[src/rtl/multi_edge_detect.sv]
// multi_edge_detect: N-channel synchronised, debounced edge detector.
//
// Each channel passes its raw input through a SYNC_STAGES-deep synchroniser
// and a debounce filter. It then produces a one-cycle tick on the edges that
// its mode selects. A tick sets a sticky pending flag, which clr clears.
// irq is the OR of all pending flags.
//
// Optional feature (macro EDGE_COUNT_EN): each channel also has a saturating
// CNT_W-bit event counter, exposed on evt_cnt.
//
// Ports:
//   clk     - system clock, rising edge
//   rst     - asynchronous active-high reset
//   in      - raw, possibly asynchronous inputs (N)
//   mode    - per channel [2i+1:2i]: 00 off, 01 rise, 10 fall, 11 both
//   clr     - per-channel pending clear, one-cycle pulse (N)
//   tick    - one-cycle edge strobe per channel (N)
//   pend    - sticky pending flag per channel (N)
//   irq     - OR of all pend bits
//   evt_cnt - per-channel event count, N*CNT_W (EDGE_COUNT_EN only)
module multi_edge_detect #(
  parameter int unsigned N           = 8,
  parameter int unsigned SYNC_STAGES = 2,
  parameter int unsigned DEBOUNCE    = 4,
  parameter int unsigned DB_W        = 8,
  parameter int unsigned CNT_W       = 8
) (
  input  logic             clk,
  input  logic             rst,
  input  logic [N-1:0]     in,
  input  logic [2*N-1:0]   mode,
  input  logic [N-1:0]     clr,
  output logic [N-1:0]     tick,
  output logic [N-1:0]     pend,
  output logic             irq
`ifdef EDGE_COUNT_EN
  ,
  output logic [N*CNT_W-1:0] evt_cnt
`endif
);

  // DEBOUNCE of 0 or 1 both mean that the filter follows sync on the next edge.
  localparam int unsigned D = (DEBOUNCE < 1) ? 1 : DEBOUNCE;
  localparam logic [DB_W-1:0] DbLast = DB_W'(D - 1);

  if (N < 1 || N > 32 || SYNC_STAGES < 2 || CNT_W < 1 ||
      DEBOUNCE >= (32'd1 << DB_W)) begin : g_param_check
    $error("multi_edge_detect: illegal parameter combination");
  end

  // Synchroniser: stage 0 samples the raw input. The last stage is the
  // synchronised level.
  logic [SYNC_STAGES-1:0][N-1:0] sync_q;
  logic [N-1:0]                  sync;

  always_ff @(posedge clk or posedge rst) begin
    if (rst) begin
      sync_q <= '0;
    end else begin
      sync_q <= {sync_q[SYNC_STAGES-2:0], in};
    end
  end

  assign sync = sync_q[SYNC_STAGES-1];

  // Debounce filter and delayed copy for edge detection.
  logic [N-1:0]           filt_q, filt_d, filt_dly_q;
  logic [N-1:0][DB_W-1:0] db_cnt_q, db_cnt_d;

  always_comb begin
    filt_d   = filt_q;
    db_cnt_d = '0;
    for (int i = 0; i < N; i++) begin
      if (sync[i] != filt_q[i]) begin
        if (db_cnt_q[i] == DbLast) begin
          filt_d[i] = sync[i];
        end else begin
          db_cnt_d[i] = db_cnt_q[i] + DB_W'(1);
        end
      end
    end
  end

  always_ff @(posedge clk or posedge rst) begin
    if (rst) begin
      filt_q     <= '0;
      filt_dly_q <= '0;
      db_cnt_q   <= '0;
    end else begin
      filt_q     <= filt_d;
      filt_dly_q <= filt_q;
      db_cnt_q   <= db_cnt_d;
    end
  end

  // Edge detection. mode is applied live. A mode change cannot create an edge
  // because the edge terms come only from the filtered flops.
  logic [N-1:0] rise, fall, mode_rise, mode_fall;

  always_comb begin
    mode_rise = '0;
    mode_fall = '0;
    for (int i = 0; i < N; i++) begin
      mode_rise[i] = mode[2*i];
      mode_fall[i] = mode[2*i+1];
    end
  end

  assign rise = filt_q & ~filt_dly_q;
  assign fall = ~filt_q & filt_dly_q;
  assign tick = (rise & mode_rise) | (fall & mode_fall);

  // Pending flags: a tick has priority over a clear in the same cycle.
  logic [N-1:0] pend_q, pend_d;

  assign pend_d = (pend_q & ~clr) | tick;

  always_ff @(posedge clk or posedge rst) begin
    if (rst) begin
      pend_q <= '0;
    end else begin
      pend_q <= pend_d;
    end
  end

  assign pend = pend_q;
  assign irq  = |pend_q;

`ifdef EDGE_COUNT_EN
  // Saturating event counters. A clear together with a tick leaves a count of 1.
  logic [N-1:0][CNT_W-1:0] cnt_q, cnt_d;

  always_comb begin
    cnt_d = cnt_q;
    for (int i = 0; i < N; i++) begin
      if (clr[i]) begin
        cnt_d[i] = tick[i] ? CNT_W'(1) : '0;
      end else if (tick[i] && (cnt_q[i] != {CNT_W{1'b1}})) begin
        cnt_d[i] = cnt_q[i] + CNT_W'(1);
      end
    end
  end

  always_ff @(posedge clk or posedge rst) begin
    if (rst) begin
      cnt_q <= '0;
    end else begin
      cnt_q <= cnt_d;
    end
  end

  assign evt_cnt = cnt_q;
`endif

endmodule
[config.mk]
export PLATFORM = ihp-sg13g2
export DESIGN_NAME = multi_edge_detect
export DESIGN_NICKNAME = d
export VERILOG_FILES = /design/src/rtl/multi_edge_detect.sv
export SDC_FILE = /design/constraint.sdc
export NUM_CORES = 1
export LEC_CHECK = 0
export BUFFER_PORTS_ARGS = -buffer_cell sg13g2_buf_2
export CAP_MARGIN = 25
export CORE_MARGIN = 20
export CORE_UTILIZATION = 53
export DETAILED_ROUTE_END_ITERATION = 10
export GPL_ROUTABILITY_DRIVEN = 0
export PLACE_DENSITY = 0.87
export REMOVE_ABC_BUFFERS = 1
export SETUP_SLACK_MARGIN = 0.4
export SLEW_MARGIN = 10
export SYNTH_ARGS = -nofsm -noshare
export SYNTH_HDL_FRONTEND = slang
export SYNTH_SLANG_ARGS = --single-unit
[constraint.sdc]
create_clock -name clk -period 3.4 [get_ports clk]
set_input_delay 0.51 -clock clk [delete_from_list [all_inputs] [get_ports clk]]
set_output_delay 0.51 -clock clk [all_outputs]
set_load 0.005 [all_outputs]
==> results of run 1 <==
==> area by class of cell <==
cell class / count / area (sq um) / area share (%)
Sequential cell: 104 / 5090 / 53.7
Clock inverter: 8 / 43.5 / 0.459
Multi-Input combinational cell: 305 / 3280 / 34.5
Timing Repair Buffer: 66 / 570 / 6.00
Inverter: 21 / 114 / 1.20
Clock buffer: 17 / 392 / 4.13
==> through the flow <==
step	instance area (sq um)	instances
finish	9490	521
global route	9490	521
floorplan	8490	430
global placement	9060	496
detailed placement	9060	496
CTS	9490	521
==> where the power goes <==
part,internal (W),switching [W]
registers,0.00196,0.000163
logic,0.000228,0.000223
clock network,0.000362,0.000288
total,0.00255,0.000674
==> path summary, 6_finish.rpt <==
check                                       start                 endpoint  slack, ns  cells after the start
setup / recovery            filt_q[6]$_DFFE_PP0P_                  tick[6]       1.86                      3
hold / removal                sync_q[2]$_DFF_PP0_        sync[2]$_DFF_PP0_       0.19                      0
setup reg to reg           db_cnt_q[18]$_DFF_PP0_   db_cnt_q[23]$_DFF_PP0_       2.48                      3
hold reg to reg               sync_q[2]$_DFF_PP0_        sync[2]$_DFF_PP0_       0.19                      0
max in group asynchronous                     rst   db_cnt_q[19]$_DFF_PP0_       2.09                      6
min in group asynchronous                     rst  filt_dly_q[6]$_DFF_PP0_       0.44                      2
==> state kept, by name (all words and copies together) (netlist names) <==
register / cells
db_cnt_q: 64
filt_dly_q: 8
filt_q: 8
pend: 8
sync: 8
sync_q: 8
==> Yosys cell counts, drive strengths merged <==
library cell    n  share of area (%)
dfrbpq        104                 58
and2           14                1.5
a21oi           4               0.48
or3             5               0.73
buf            18                3.1
xnor2          22                3.6
nor4            7               0.87
nor2           39                3.2
xor2           14                2.3
and3            3               0.44
nand3b         13                1.9
nand3          20                2.1
mux2           12                2.5
inv            21                1.3
o21ai          18                1.9
a21o            1               0.15
nand2b         50                5.2
or4             8                1.3
nand4          19                2.4
nor3            8               0.83
a221oi         17                2.8
and4            8                1.3
or2             4               0.41
nand2          19                1.6
==> cells by family after synthesis <==
group / count (synthesis)
AO/OA/AOI/OAI: 40
flip-flops: 104
buffers and inverters: 39
AND/OR/NAND/NOR: 217
multiplexers: 12
XOR/XNOR: 36
==> per-layer routing <==
metal   share of wire [%]  wire length (um)  GRT usage, %  vias up
Metal4                3.6               475         0.242        0
Metal5                  0                 0             0        -
Metal2                 57              7430          17.4     1536
Metal1                  -                 -             -     1781
Metal3                 40              5210          9.13       87
==> metrics, run 1 <==
total wire length=13100 um; full die area=~28000 sq um; commonest non-fill, non-tap cells in the layout=104 x dfrbpq_1, 50 x nand2b_1, 50 x buf_2; port bufs=50; Worst-Skew Late Latency=~0.34 ns; Setup TNS=0 ns; main combinational cell family by area after synthesis=simple AND/OR/NAND/NOR gates; data required time at the worst endpoint=2.89 ns; compound-gate portion of the synthesized area=under 10%; Crit path arrival time=1.03 ns; mapped cell area=8760 sq um; DP HPWL=9920 um; Min Hold Slack=0.195 ns; Synth cell types=27; layout cell share with drive strength beyond 1=13.1%; Starting Density=54.8%; pwr/cell area=340 nW/um^2; initial antenna violation count=0; via count=between 3000 and 4000; crit-path cells=nand2_1 -> o21ai_1 -> buf_2; vias in the first global route=3338; CP delay by family, top=flip-flops; count of pins over their slew limit=0; drc violations=0; pin count of the biggest net entering global routing=17; #FFs+latches synth=104; GR Util All Layers=6.43%; Slew @ Worst Pin=0.350 ns; setup slack at placement=about 1.7 ns; ANT cells=0; CTS root buf=buf_4; overall power=0.00322 W; register area share after synthesis=58.2%; IO Count=51; Crit. End Element=output pin; Initial DRC Count=151; CP max FO=8; crit path buf inv count=1; Syn Area/Cell=a little under 20 sq um; setup ws final=approximately 1.9 ns; period utilisation layout=45.3%; die width=169 um; row cnt=33; Peak supply drop=2790 uV; n_taps=0; status=complete, but fails checks; final setup vio count=0; die height=169 um; core area=16000 sq um; H-Tree Depth=4; critical path's slowest cell=dfrbpq_1; drt pass-1 iters=4; Post-CTS Resized=0; YS warnings=1; simple-gate share of the synthesized area=between 20% and 30%; max-fanout violation count=1; WL/cell=25.2 um; Routed Antenna Nets=0; grt total ovfl=0; commonest non-fill, non-tap cell in the layout=dfrbpq_1; Final Hold Viols=0; crit path time final=about 1.5 ns; Clock Sinks=104; Setup Buffers After CTS=0; CTS tree=built; Fillers=788; crit path launch type=flop; CTS clk-pin slew, worst paths=0.04 ns; Post-Route Utilization=between 50% and 60%; cts bufs inserted=17; Layout Skew=0.00409 ns; max_cap viols=0; first-pass GRT wire length=21100 um; Final nets=549; Mapped Cells=448; critical path's largest stage delay=~0.27 ns; crit path kind=flop to output pin; failing checks=fanout limit; vias per inst=about 6.5; Max-slew headroom=86.0%; mux share of post-synthesis cell area=under 10%; clock buffer depth=2; XOR/XNOR Fraction of Synth Area=5.97%; fmax=approximately 650 MHz; Pleak=463 nW; setup repair after global routing missed its margin=no; Hold Path Class=flop to flop; # hold bufs at CTS=0; synthesis-to-finish area growth=8.39%
(Power assumes the default switching activity.)
==> run 2, diff against run 1 <==
Settings changed: ABC_AREA set to 1, CORE_UTILIZATION 53 to 52, PLACE_DENSITY 0.87 to 0.9.
Clock period 3.4 ns to 1.4 ns, I/O delays scaled along.
==> run 2 against run 1 <==
Net effect: the run still ends with fanout limit unresolved; design area increased by 4.6%; synthesized cell count shrank 1.1%; register-to-register slack got worse by 2.2 ns; worst setup slack worse by 1.6 ns; sequential cell count unchanged; combinational power increased to 3.2 times the previous value; sequential share of layout area shrank 1.8 points; sequential power grew 140%; cell count increased by 21%; worst hold slack worse by 0.11 ns; critical endpoint unchanged; largest power group unchanged.
==> metrics, run 2 <==
Slew @ Worst Pin=0.253 ns; CTS tree=built; WL/cell=23.2 um; drc violations=0; overall power=0.00819 W; Clock Sinks=104; mapped cell area=around 8000 sq um; final instance area=9930 sq um; Max-slew headroom=89.9%; pin count of the biggest net entering global routing=17; Layout Skew=0.00677 ns; clock buffer depth=2; crit-path cells=nand3b_1 -> nand2_2 -> buf_2; IO Count=51; Metal4 WL=889 um; final setup vio count=0; Post-DP Area=between 8000 and 9000 sq um; crit path launch type=flop; period utilisation layout=78.9%; Synth top cells by count=104 x dfrbpq_1, 57 x nor2_1, 54 x inv_1; largest area contributor in the netlist=dfrbpq_1; initial antenna violation count=0; drt pass-1 iters=4; flop2flop setup slack=0.30 ns; layout cell share with drive strength beyond 1=21.3%; Crit. End Element=output pin; CP delay by family, top=simple AND/OR/NAND/NOR gates; port bufs=50; count of pins over their slew limit=0; max-fanout violation count=1; WL Metal2=8440 um; Starting Density=a little over half; Initial DRC Count=188; vias per inst=5.92; cts bufs inserted=17; full die area=~27000 sq um; Crit path arrival time=0.90 ns; Min Hold Slack=0.0870 ns; DP HPWL=9600 um; core area=15000 sq um; total wire length=14600 um; crit path buf inv count=1; commonest non-fill, non-tap cell in the layout=buf_1; first-pass GRT wire length=21000 um; YS warnings=1; Final nets=656; crit path time final=~1.1 ns; #FFs+latches synth=around 100; max_cap viols=0; via count=roughly 3700; Fillers=661; CTS root buf=buf_4; H-Tree Depth=4; setup slack at placement=about 0.42 ns; CTS clk-pin slew, worst paths=about 0.040 ns; CP max FO=3; vias in the first global route=approximately 3400; commonest non-fill, non-tap cells in the layout=89 x buf_1, 76 x dfrbpq_1, 63 x buf_2; Routed Antenna Nets=0; ANT cells=0; die height=165 um; Worst-Skew Late Latency=approximately 0.34 ns; Peak supply drop=12800 uV; count leader, synth=dfrbpq_1; Synth Flop Type=dfrbpq_1; failing checks=fanout limit; largest reg by FF count=db_cnt_q; row cnt=32; die width=165 um; Syn Area/Cell=18.2 sq um; max reg flops=64; pwr/cell area=825 nW/um^2; GR Util All Layers=6.85%; Synth cell types=20; Mapped Cells=approximately 440; critical path's largest stage delay=0.20 ns; crit path kind=flop to output pin; fmax=905 MHz; Pleak=393 nW; grt total ovfl=0; routed wl Metal3=around 5300 um; setup ws final=0.295 ns; Final Hold Viols=0; status=complete, but fails checks; n_taps=0; data required time at the worst endpoint=1.19 ns; synthesis-to-finish area growth=23.1%; setup repair after global routing missed its margin=yes; critical path's slowest cell=dfrbpq_2; Synth top area share=63.2%; largest cells by area after synthesis=dfrbpq_1 63%, nor2_1 5.1%, nand2_1 4.5%; register area share after synthesis=63.2%; Hold Path Class=input pin to flop
run 2: cell count changes in the layout (fill, tap and decap cells not counted), sizes merged, moves of 17 or more:
cell    delta
buf       +86
xnor2     -22
nand2     +31
a221oi    -17
nand3     +19
nand2b    -32
nor3      +30
inv       +33
nor2      +18
run 2: report_power, final:
part           total (W)  switching (W)  internal (W)
clock network    0.00158       0.000696      0.000880
registers        0.00518       0.000291       0.00489
logic            0.00144       0.000761      0.000674
total            0.00819        0.00175       0.00644
run 2: kinds of logic after synthesis:
family	share of synthesized area, %
AOI/OAI and AO/OA	2.25
xor gates and xnor gates	1.44
buffers and inverters	3.65
DFF	63.2
muxes	0.675
and+or+nand+nor	28.8
run 2: per-layer routing:
layer	global-route usage (%)	part of all wire, %
Metal2	19.3	58
Metal3	8.98	36
Metal4	0.374	6.1
Metal5	0	0
run 2: final cells by class:
cell class / count / area [sq um] / share of cell area (%)
Clock buffer: 17 / 392 / 3.95
Sequential cell: 104 / 5150 / 51.8
Inverter: 54 / 296 / 2.98
Clock inverter: 8 / 43.5 / 0.439
Multi-Input combinational cell: 285 / 2700 / 27.2
Timing Repair Buffer: 160 / 1350 / 13.6
run 2: worst paths after layout:
path,from,to,cells past startpoint
max in group asynchronous,rst,db_cnt_q[25]$_DFF_PP0_,4
setup reg to reg,filt_q[6]$_DFFE_PP0P_,pend[6]$_DFF_PP0_,11
setup / recovery,filt_q[6]$_DFFE_PP0P_,tick[6],3
min in group asynchronous,rst,db_cnt_q[14]$_DFF_PP0_,2
hold / removal,mode[4],pend[2]$_DFF_PP0_,3
hold reg to reg,sync_q[3]$_DFF_PP0_,sync[3]$_DFF_PP0_,0
run 2: tightest hold or removal path: stages:
cell and delay [ns]:
buf_2 0.06, nand3b_1 0.05, nand3_1 0.06
run 2: per-stage QoR:
stage | cells | util, % | setup TNS, ns
finish | 628 | 66.0 | 0
global route | 628 | 66.0 | 0
CTS | 587 | 63.8 | 0
detailed placement | 512 | 57.6 | 0
global placement | 512 | 57.6 | 0
floorplan | 443 | - | -83.86
run 2: repair_timing:
item,CTS,global route
hold buffers,8,0
setup buffers,42,41
cloned,0,0
endpoints found under the hold margin,8,0
endpoints found under the setup margin,9,30
gates resized for setup,15,22
pin swaps,10,23
==> run 3, diff against run 2 <==
Settings changed: ABC_AREA 1 to 0, CORE_UTILIZATION 52 to 53, PLACE_DENSITY 0.9 to 0.87.
Clock period 1.4 ns to 1.08 ns, I/O delays scaled along.
==> run 3 against run 2 <==
Net effect: the run still ends with fanout limit unresolved; design area increased by 13%; cell count rose by 1.1%; first-iteration DRC count shrank 11%; via count grew 6.7%; sequential cell count is the same; utilization is 4.5 points higher; wire length is 5.3% higher; sequential share of layout area down 5.7 points; die area grew 5.0%; non-clock buffer count rose by 20; clock power rose by 30%; total power increased by 43%; critical path type unchanged; largest cell class unchanged.
==> metrics, run 3 (same netlist as run 1, synthesis figures left out) <==
status=complete, but fails checks; failing checks=fanout limit; GR Util All Layers=7.31%; final setup vio count=0; die height=169 um; initial antenna violation count=0; full die area=28400 sq um; setup repair after global routing missed its margin=yes; pwr/cell area=1040 nW/um^2; setup ws final=0.00931 ns; Initial DRC Count=168; Final Hold Viols=0; n_taps=0; CP max FO=2; vias in the first global route=around 3800; cts bufs inserted=17; max reg flops=64; drt pass-1 iters=5; crit path launch type=flop; FF/Latch Area=between 5000 and 6000 sq um; commonest non-fill, non-tap cell in the layout=buf_2; vias per inst=6.25; H-Tree Depth=4; total wire length=15400 um; largest reg by FF count=db_cnt_q; first-pass GRT wire length=24000 um; IO Count=51; core area=between 15000 and 20000 sq um; row cnt=33; crit path time final=1.07 ns; Slew @ Worst Pin=0.262 ns; CTS clk-pin slew, worst paths=0.04 ns; period utilisation layout=99.1%; Min Hold Slack=0.0173 ns; ANT cells=0; Peak supply drop=approximately 12000 uV; Max-slew headroom=89.6%; Worst-Skew Late Latency=0.34 ns; Routed Antenna Nets=0; die width=about 170 um; Finished Layout Cells=635; CTS tree=built; max-fanout violation count=1; fmax=just over 900 MHz; grt total ovfl=0; max_cap viols=0; final instance area=11300 sq um; port bufs=50; data required time at the worst endpoint=around 0.92 ns; Inst Count DP=500; Starting Density=around 55%; setup slack at placement=0.164 ns; commonest non-fill, non-tap cells in the layout=78 x buf_2, 66 x buf_1, 58 x dfrbpq_2; Pleak=396 nW; Crit path arrival time=between 0.9 and 1 ns; Multi-input gate area=3550 sq um; Crit. End Element=output pin; DP HPWL=between 9000 and 10000 um; Final nets=approximately 660; Hold Path Class=input pin to flop; CTS root buf=buf_4; Clock Sinks=104; count of pins over their slew limit=0; pin count of the biggest net entering global routing=17; via count=3966; layout cell share with drive strength beyond 1=38.1%; crit path kind=flop to output pin; clock buffer depth=2; Post-DP Area=9240 sq um; synthesis-to-finish area growth=28.6%; Fillers=about 640; Layout Skew=0.00242 ns; drc violations=0; WL/cell=about 24 um
run 3: changes by cell type in the layout (fill, tap and decap cells not counted), sizes merged, moves of 14 or more:
cell,delta
inv,-33
a221oi,+17
buf,+18
nand2b,+32
nor3,-30
nand3,-19
xnor2,+22
nand2,-31
nor2b,-14
nor2,-18
run 3: cell type report:
class	instances	area share, %
clock inverter	8	0.387
sequential	104	46.2
timing repair buffer	180	17.5
inverter	21	1.01
clock buffer	17	3.48
multi-input combinational	305	31.5
run 3: what timing repair did:
| action | in CTS | in global routing |
|---|---|---|
| hold buffers | 8 | 2 |
| pin swaps | 89 | 45 |
| endpoints found under the setup margin | 93 | 92 |
| endpoints found under the hold margin | 8 | 2 |
| setup buffers | 81 | 19 |
| resized for setup | 124 | 43 |
run 3: per-stage QoR:
step	utilization (%)	power (W)	setup TNS, ns
final	70.5	0.0117	0
after global routing	70.5	0.0121	-0.127
after CTS	67.9	0.0112	-0.0149
after detailed placement	57.8	0.00819	0
after global placement	57.8	0.00809	0
after floorplan	-	0.00757	-112.15
run 3: worst paths after layout:
| path | startpoint | endpoint | slack (ns) | cells after the start |
|---|---|---|---|---|
| hold / removal | clr[6] | pend[6]$_DFF_PP0_ | 0.02 | 3 |
| max in group asynchronous | rst | filt_dly_q[4]$_DFF_PP0_ | 0.58 | 4 |
| min in group asynchronous | rst | filt_q[6]$_DFFE_PP0P_ | 0.25 | 2 |
| setup reg to reg | filt_q[0]$_DFFE_PP0P_ | db_cnt_q[7]$_DFF_PP0_ | 0.12 | 6 |
| setup / recovery | pend[2]$_DFF_PP0_ | irq | 0.009 | 3 |
| hold reg to reg | sync_q[0]$_DFF_PP0_ | sync[0]$_DFF_PP0_ | 0.19 | 0 |
run 3: critical path, stage by stage, from the launching register on:
cell      delay (ns)
dfrbpq_2        0.19
nor4_2          0.19
nand2_1         0.10
buf_2           0.09
run 3: power breakdown:
group / switching, W / internal, W
clock: 0.000908 / 0.00114
sequential: 0.000403 / 0.00627
combinational: 0.00124 / 0.00171
run 3: metal layers:
metal,routed length (um),global-route usage [%]
Metal2,9090,20.9
Metal3,5700,9.72
Metal4,591,0.0645
Metal5,0,0
